**src/rtl/dmem_arbiter.sv**
```systemverilog
// Two-port round-robin arbiter and sequencer in front of the single-ported dmem.
// Checks faults when the request is latched and returns a one-cycle response to the owner.
module dmem_arbiter #(
    parameter int DEPTH = 128
) (
    input  logic        clk,
    input  logic        rst,
    input  logic        m0_req_valid,
    output logic        m0_req_ready,
    input  logic        m0_rw,
    input  logic [2:0]  m0_funct3,
    input  logic [31:0] m0_addr,
    input  logic [31:0] m0_wdata,
    output logic        m0_resp_valid,
    output logic [31:0] m0_rdata,
    output logic        m0_err,
    output logic [3:0]  m0_err_code,
    input  logic        m1_req_valid,
    output logic        m1_req_ready,
    input  logic        m1_rw,
    input  logic [2:0]  m1_funct3,
    input  logic [31:0] m1_addr,
    input  logic [31:0] m1_wdata,
    output logic        m1_resp_valid,
    output logic [31:0] m1_rdata,
    output logic        m1_err,
    output logic [3:0]  m1_err_code,
    output logic        mem_rw,
    output logic [2:0]  mem_funct3,
    output logic [31:0] mem_address,
    output logic [31:0] mem_wdata,
    input  logic [31:0] mem_rdata,
    input  logic        mem_exception
);

    typedef enum logic [1:0] {IDLE = 2'd0, ISSUE = 2'd1, RESP = 2'd2} state_t;

    function automatic logic access_fault(input logic rw, input logic [2:0] f3, input logic [31:0] addr);
        logic bad_f3;
        if (rw) begin
            case (f3)
                3'b000, 3'b001, 3'b010: bad_f3 = 1'b0;
                default:                bad_f3 = 1'b1;
            endcase
        end else begin
            case (f3)
                3'b000, 3'b001, 3'b010, 3'b100, 3'b101: bad_f3 = 1'b0;
                default:                                bad_f3 = 1'b1;
            endcase
        end
        return bad_f3 || ({2'b00, addr[31:2]} >= 32'(DEPTH));
    endfunction

    state_t      state_q, state_d;
    logic        last_grant_q;
    logic        grant_s, idle_s, hs_s;
    logic        owner_q, rw_q, fault_q;
    logic [2:0]  funct3_q;
    logic [31:0] addr_q, wdata_q;
    logic [1:0]  resp_valid_q, err_q, rdata_sel_q;
    logic [3:0]  code0_q, code1_q;
    logic        err_s;
    logic [3:0]  code_s;

    // Round-robin grant: on a tie the port not granted last wins.
    always_comb begin
        grant_s = 1'b0;
        if (m0_req_valid && m1_req_valid) begin
            grant_s = ~last_grant_q;
        end else if (m1_req_valid) begin
            grant_s = 1'b1;
        end else begin
            grant_s = 1'b0;
        end
    end

    assign idle_s       = (state_q == IDLE);
    assign m0_req_ready = idle_s && m0_req_valid && !grant_s;
    assign m1_req_ready = idle_s && m1_req_valid && grant_s;
    assign hs_s         = m0_req_ready || m1_req_ready;

    // Next-state logic for the IDLE -> ISSUE -> RESP sequence.
    always_comb begin
        state_d = state_q;
        case (state_q)
            IDLE: begin
                if (hs_s) begin
                    state_d = ISSUE;
                end else begin
                    state_d = IDLE;
                end
            end
            ISSUE:   state_d = RESP;
            RESP:    state_d = IDLE;
            default: state_d = IDLE;
        endcase
    end

    // State register.
    always_ff @(posedge clk or posedge rst) begin
        if (rst) begin
            state_q <= IDLE;
        end else begin
            state_q <= state_d;
        end
    end

    // Capture the granted request and its access-fault verdict at handshake.
    always_ff @(posedge clk or posedge rst) begin
        if (rst) begin
            last_grant_q <= 1'b1;
            owner_q      <= 1'b0;
            rw_q         <= 1'b0;
            fault_q      <= 1'b0;
            funct3_q     <= 3'b000;
            addr_q       <= 32'h0000_0000;
            wdata_q      <= 32'h0000_0000;
        end else if (hs_s) begin
            last_grant_q <= grant_s;
            owner_q      <= grant_s;
            rw_q         <= grant_s ? m1_rw : m0_rw;
            funct3_q     <= grant_s ? m1_funct3 : m0_funct3;
            addr_q       <= grant_s ? m1_addr : m0_addr;
            wdata_q      <= grant_s ? m1_wdata : m0_wdata;
            fault_q      <= grant_s ? access_fault(m1_rw, m1_funct3, m1_addr)
                                    : access_fault(m0_rw, m0_funct3, m0_addr);
        end else begin
            last_grant_q <= last_grant_q;
            owner_q      <= owner_q;
            rw_q         <= rw_q;
            fault_q      <= fault_q;
            funct3_q     <= funct3_q;
            addr_q       <= addr_q;
            wdata_q      <= wdata_q;
        end
    end

    // Memory drive: only ISSUE performs a real access; other cycles are an idle word read.
    always_comb begin
        mem_address = addr_q;
        mem_wdata   = wdata_q;
        if (state_q == ISSUE) begin
            mem_rw     = rw_q & ~fault_q;
            mem_funct3 = funct3_q;
        end else begin
            mem_rw     = 1'b0;
            mem_funct3 = 3'b010;
        end
    end

    // Fault classification; an access fault outranks misalignment.
    always_comb begin
        err_s = fault_q | mem_exception;
        if (fault_q) begin
            code_s = rw_q ? 4'd7 : 4'd5;
        end else if (mem_exception) begin
            code_s = rw_q ? 4'd6 : 4'd4;
        end else begin
            code_s = 4'd0;
        end
    end

    // Response registers, loaded on the ISSUE -> RESP edge and cleared otherwise.
    always_ff @(posedge clk or posedge rst) begin
        if (rst) begin
            resp_valid_q <= 2'b00;
            err_q        <= 2'b00;
            rdata_sel_q  <= 2'b00;
            code0_q      <= 4'd0;
            code1_q      <= 4'd0;
        end else if (state_q == ISSUE) begin
            resp_valid_q <= owner_q ? 2'b10 : 2'b01;
            err_q        <= err_s ? (owner_q ? 2'b10 : 2'b01) : 2'b00;
            rdata_sel_q  <= (!rw_q && !err_s) ? (owner_q ? 2'b10 : 2'b01) : 2'b00;
            code0_q      <= owner_q ? 4'd0 : code_s;
            code1_q      <= owner_q ? code_s : 4'd0;
        end else begin
            resp_valid_q <= 2'b00;
            err_q        <= 2'b00;
            rdata_sel_q  <= 2'b00;
            code0_q      <= 4'd0;
            code1_q      <= 4'd0;
        end
    end

    // dmem read data arrives during RESP, so it is gated by a registered select.
    assign m0_resp_valid = resp_valid_q[0];
    assign m1_resp_valid = resp_valid_q[1];
    assign m0_err        = err_q[0];
    assign m1_err        = err_q[1];
    assign m0_err_code   = code0_q;
    assign m1_err_code   = code1_q;
    assign m0_rdata      = rdata_sel_q[0] ? mem_rdata : 32'h0000_0000;
    assign m1_rdata      = rdata_sel_q[1] ? mem_rdata : 32'h0000_0000;

endmodule
```
**config.mk**
```make
export PLATFORM = asap7
export DESIGN_NAME = dmem_arbiter
export DESIGN_NICKNAME = d
export VERILOG_FILES = /design/src/rtl/dmem_arbiter.sv
export SDC_FILE = /design/constraint.sdc
export NUM_CORES = 1
export LEC_CHECK = 0
export ABC_AREA = 1
export BUFFER_PORTS_ARGS = -buffer_cell BUFx4_ASAP7_75t_R
export CORE_ASPECT_RATIO = 1.4
export CORE_MARGIN = 1.5
export CORE_UTILIZATION = 48
export CORNER = BC
export DETAILED_ROUTE_END_ITERATION = 8
export PLACE_DENSITY_LB_ADDON = 0.08
export SLEW_MARGIN = 40
export SYNTH_ARGS = -nofsm -noshare
export SYNTH_HDL_FRONTEND = slang
export SYNTH_SLANG_ARGS = --single-unit
```
**constraint.sdc**
```tcl
# times in ps, capacitances in fF
create_clock -name clk -period 270 [get_ports clk]
set_input_delay 0 -clock clk [delete_from_list [all_inputs] [get_ports clk]]
set_output_delay 0 -clock clk [all_outputs]
set_load 1 [all_outputs]
```
==> flow_summary.json, run 1 <==
{
  "status": "completed",
  "vias": 8055,
  "firstDrtPassIters": 3,
  "clk_pin_slew_ps": 21,
  "p_seq_share_pct": 32.5,
  "max_freq_mhz": 4290,
  "crit_required_ps": 270,
  "routedWlPerCell_um": 1.85,
  "fin_setup_tns_ps": 0,
  "multi_input_area_sq_um": 36.2,
  "area_growth_pct": 68.1,
  "clock_skew_ps": 3.03,
  "fp-row-count": 55,
  "cellPowerDensity_mw_per_mm2": 21100,
  "grt_max_degree": 74,
  "setup_ws_ps": 37.0,
  "fin_nets": 1427,
  "cpMostUsedCell": "NAND2x2",
  "vias_per_cell": 5.88,
  "arrival_ps": 233,
  "cts_buffer_depth": 2,
  "p_sw_share_pct": 36.1,
  "stdcell_area_sq_um": 131,
  "p_comb_share_pct": 57.0,
  "start_kind": "flip-flop",
  "cts_tree": "built",
  "fin_crit_sh_pct": 86.3,
  "cts_buffers": 9,
  "netlist_area_sq_um": 78.0,
  "wl_um": 2530,
  "numPortBuffers": 316,
  "slew_violations": 0,
  "synth.avg_cell_area_sq_um": 0.117,
  "ctsRootBufferMaster": "BUFx4",
  "die_w_um": 13.8,
  "drc_errors": 0,
  "cpMaxStageDelayCell": "BUFx3",
  "yosysSeqAreaShare_pct": 40.4,
  "clkSinkCount": 83,
  "dp_slack_ps": 68.5,
  "gp_congestion": 0.543,
  "grt_usage_pct": 12.0,
  "grt_pass1_wl_um": 3890,
  "antenna_left": 0,
  "antennaDiodeCount": 0,
  "setup_viol": 0,
  "internal_power_mw": 1.77,
  "drive_above_1_share_pct": 45.6,
  "cp_max_fo": 73,
  "ir_worst_vdd_mv": 9.59,
  "drt_iter0_drc": 204,
  "die_area_sq_um": 249,
  "worst_slew_margin_rel_pct": 50.7,
  "cts_setup_buffers": 0,
  "fill_cells": 750,
  "final_common_cell": "BUFx4",
  "crit_chain": "INVx2, NAND2x2, NAND2x2, BUFx3, AND3x1, BUFx4",
  "ys_types": 20,
  "overflow": 0,
  "switching_power_uw": 999,
  "leakagePower_nw": 70.1,
  "cpPeakStageDelay_ps": 55,
  "core_sq_um": 160,
  "regArea_sq_um": 31.5,
  "p_clk_share_pct": 10.5,
  "path_class": "reg2out",
  "clock_latency_ps": 47,
  "htreeDepth": 3,
  "yosys_warnings": 1,
  "dpl_cell_area_sq_um": 113,
  "hold_viol": 0,
  "initial_core_util_pct": 48.9,
  "worstMarginPinSlew_ps": 158,
  "ys_ff_latch": 83,
  "rsz0062_at_grt": "no",
  "end_kind": "output pin",
  "grt_pass1_vias": 7822,
  "hpwl_um": 1820,
  "synthCells": 667,
  "fin_crit_ps": 233,
  "io_pins": 319,
  "die_y_um": 18.1,
  "final_util_pct": 82.2,
  "drv_cap": 0,
  "worstHoldPathType": "in2reg",
  "final_cell_mix": "BUFx4, BUFx2, NOR2x1"
}
## worst paths after layout
check,start,end,cells after the start,slack (ps)
max,last_grant_q,m0_req_ready,6,37
min,m1_wdata[24],mem_wdata[24],5,2
max reg2reg,last_grant_q,mem_wdata[15],8,40
min in group asynchronous,rst,mem_wdata[17],4,5
min reg2reg,owner_q,resp_valid_q[0],1,49
max in group asynchronous,rst,mem_address[20],5,183
## state kept, by name, summed over array words and instances, names as in the netlist
signal	flops
rdata_sel_q	2
mem_wdata	32
fault_q	1
owner_q	1
mem_address	32
m0_err_code	3
rw_q	1
m1_err_code	3
state_q	2
funct3_q	3
last_grant_q	1
resp_valid_q	2
## metrics by stage
step | total power, mW | hold slack (ps) | std cells
3_5_place_dp | 2.35 | 24.3 | 1136
5_1_grt | 2.86 | 0.111 | 1369
6_report | 2.77 | 1.55 | 1369
3_3_place_gp | 2.33 | 24.3 | 1136
4_1_cts | 2.75 | 0.121 | 1368
2_1_floorplan | 1.87 | 5.29 | 750
## layout make-up
class                   count  share of cell area (%)
clock buffers              13                    1.08
well taps                 110                    2.45
repair buffers            543                    37.6
inverters                 125                    4.20
multi-input cells         407                    27.6
tie cells                  85                    2.84
clock inverters             3                   0.200
flip-flops and latches     83                    24.0
## metal layers
layer	global-route usage (%)	vias up	wire length, um
M1	-	3143	-
M5	5.21	2	195
M4	5.02	196	308
M6	0	0	0
M3	25.3	635	1240
M2	23.2	4079	784
M7	0	-	0
## what timing repair did
action | 4_1_cts | 5_1_grt
setup endpoints to repair | 0 | 0
endpoints found under the hold margin | 113 | 0
hold buffers | 216 | 0
gates resized for setup | 0 | 0
## cells in the mapped netlist
library cell	count	share of area [%]
NOR2x1	161	18
AO21x1	138	15
INVx1	123	6.9
DFFASRHQNx1	83	40
AND3x1	73	8.2
BUFx2	35	3.3
NAND2x1	15	1.7
BUFx3	8	0.90
AND2x2	6	0.67
BUFx12f	5	1.7
NAND3x1	4	0.82
OA21x2	4	0.52
OAI21x1	3	0.45
AND4x1	2	0.26
INVx2	2	0.15
AOI21x1	1	0.15
BUFx4f	1	0.15
BUFx6f	1	0.19
TIEHIx1	1	0.056
TIELOx1	1	0.056
## cell families (layout without fill, tap and decap cells)
group           after synthesis  count (layout)  synth area share (%)
flops                        83              83                  40.4
other cells                   2              85                 0.112
buf+inv                     175             684                  13.2
compound gates              146             146                  16.6
simple gates                261             261                  29.7
## critical path, delay by kind of cell, from the launching register on
kind	cells	cell delay, ps
simple gates	3	51
buf+inv	3	86
flops	1	44
## power groups by stage
stage / Sequential, mW / Clock [mW] / Combinational [mW]
finish: 0.900 / 0.290 / 1.58
floorplan: 0.893 / 0 / 0.975
CTS: 0.899 / 0.291 / 1.56
global route: 0.912 / 0.302 / 1.65
global placement: 0.909 / 0 / 1.43
detailed placement: 0.910 / 0 / 1.44
Power figures use the tool's default switching activity.
==> run 2, diff against run 1 <==
--- a/config.mk
+++ b/config.mk
@@ -6,12 +6,12 @@
 export NUM_CORES = 1
 export LEC_CHECK = 0
 export ABC_AREA = 1
-export BUFFER_PORTS_ARGS = -buffer_cell BUFx4_ASAP7_75t_R
 export CORE_ASPECT_RATIO = 1.4
 export CORE_MARGIN = 1.5
-export CORE_UTILIZATION = 48
+export CORE_UTILIZATION = 55
 export CORNER = BC
 export DETAILED_ROUTE_END_ITERATION = 8
+export DONT_BUFFER_PORTS = 1
 export PLACE_DENSITY_LB_ADDON = 0.08
 export SLEW_MARGIN = 40
 export SYNTH_ARGS = -nofsm -noshare
==> run 2 against run 1 <==
Count of clock-buffer cells in the layout shrank 2. Non-clock buffer count shrank 209. Critical path type is now reg2reg. Routed wire length shrank 7.7%. Die area shrank 10%.
==> flow_summary.json, run 2 (synthesis results as in run 1) <==
{
  "status": "completed",
  "final_common_cell": "BUFx2",
  "cts_setup_buffers": 0,
  "slew_violations": 0,
  "grt_usage_pct": 10.7,
  "final_util_pct": 76.9,
  "cts_tree": "built",
  "overflow": 0,
  "cts_buffers": 9,
  "ctsHoldBuffers": 166,
  "setup_viol": 0,
  "grt_max_degree": 79,
  "cp_max_fo": 64,
  "die_area_sq_um": 223,
  "worst_slew_margin_rel_pct": 46.1,
  "end_kind": "flip-flop",
  "cellPowerDensity_mw_per_mm2": 24500,
  "cts_resized": 0,
  "path_class": "reg2reg",
  "firstDrtPassIters": 4,
  "leakagePower_nw": 48.5,
  "cts_buffer_depth": 2,
  "drc_errors": 0,
  "grt_pass1_vias": 6320,
  "antennaDiodeCount": 0,
  "die_w_um": 13.1,
  "fill_cells": 682,
  "clock_latency_ps": 48,
  "hp-start": "m1_req_valid",
  "io_pins": 319,
  "core_sq_um": 138,
  "drv_cap": 0,
  "ff2ff_path_depth": 9,
  "worstHoldPathType": "in2reg",
  "reg2reg_slack_ps": 10,
  "fin_crit_sh_pct": 96.3,
  "fin_nets": 1218,
  "fp-row-count": 51,
  "start_kind": "flip-flop",
  "initial_core_util_pct": 56.4,
  "ctsRootBufferMaster": "BUFx4",
  "die_y_um": 17.1,
  "numPortBuffers": 0,
  "clkSinkCount": 83,
  "crit_required_ps": 305,
  "fin_crit_ps": 260,
  "hpwl_um": 1560,
  "drt_iter0_drc": 192,
  "hold_end": "mem_address[12]",
  "htreeDepth": 3,
  "gp_congestion": 0.573,
  "clk_pin_slew_ps": 19,
  "total_power_mw": 2.60,
  "drive_above_1_share_pct": 34.7,
  "wl_um": 2340,
  "hold_slack_ps": 0.165,
  "antenna_left": 0,
  "rr_endpoint": "mem_wdata[5]",
  "vias": 7317,
  "area_growth_pct": 36.4,
  "vias_per_cell": 6.35,
  "rsz0062_at_grt": "no",
  "clock_skew_ps": 3.14,
  "max_freq_mhz": 3850,
  "final_cell_mix": "BUFx2, NOR2x1, AO21x1",
  "r2r_start": "last_grant_q",
  "fin_setup_tns_ps": 0,
  "grt_pass1_wl_um": 3050,
  "routedWlPerCell_um": 2.03,
  "arrival_ps": 295,
  "worstMarginPinSlew_ps": 172,
  "hold_viol": 0,
  "ir_worst_vdd_mv": 10.1,
  "hold_depth": 5
}
==> run 2: power by group <==
part,switching [mW],internal [mW]
logic,0.679,0.735
registers,0.159,0.743
clock network,0.165,0.121
total,1.00,1.60
==> run 2: stage by stage <==
step	area (sq um)	cells	setup WS [ps]
3_5_place_dp	80.9	810	66.8
6_report	106	1152	10.1
3_3_place_gp	80.9	810	70.0
4_1_cts	94.7	992	41.5
5_1_grt	106	1152	11.1
2_1_floorplan	81.6	750	52.2
==> run 2: routing by layer <==
| metal | GRT usage (%) | routed length, um | vias to the layer above |
|---|---|---|---|
| M5 | 5.91 | 223 | 4 |
| M6 | 0 | 0 | 2 |
| M2 | 20.0 | 646 | 3697 |
| M3 | 21.1 | 1130 | 684 |
| M1 | - | - | 2725 |
| M4 | 5.50 | 336 | 205 |
| M7 | 0 | 3 | - |
==> run 2: final cells by class <==
class / instances / area [sq um] / area share (%)
clock buffers: 11 / 1.22 / 1.15
clock inverters: 5 / 0.423 / 0.398
inverters: 125 / 5.51 / 5.18
multi-input cells: 407 / 36.2 / 34.0
flip-flops and latches: 83 / 31.5 / 29.6
well taps: 102 / 2.97 / 2.80
tie cells: 85 / 3.72 / 3.50
repair buffers: 334 / 24.9 / 23.4
==> run 2: worst max-delay path by stage <==
stage / cells after the start / endpoint / slack (ps) / start
4_1_cts: 5 / m0_req_ready / 42 / last_grant_q
3_5_place_dp: 7 / mem_address[9] / 67 / last_grant_q
2_1_floorplan: 1 / last_grant_q / 52 / rst
6_report: 9 / mem_wdata[5] / 10 / last_grant_q
5_1_grt: 9 / mem_wdata[16] / 11 / last_grant_q
3_3_place_gp: 6 / mem_wdata[0] / 70 / last_grant_q
==> run 2: critical path, stage by stage, from the launching register on <==
cell	delay (ps)
DFFASRHQNx1	44
INVx2	7
NAND2x1	15
BUFx3	53
AND3x1	35
AO21x1	13
BUFx2	13
BUFx2	12
AO21x1	13
BUFx2	14
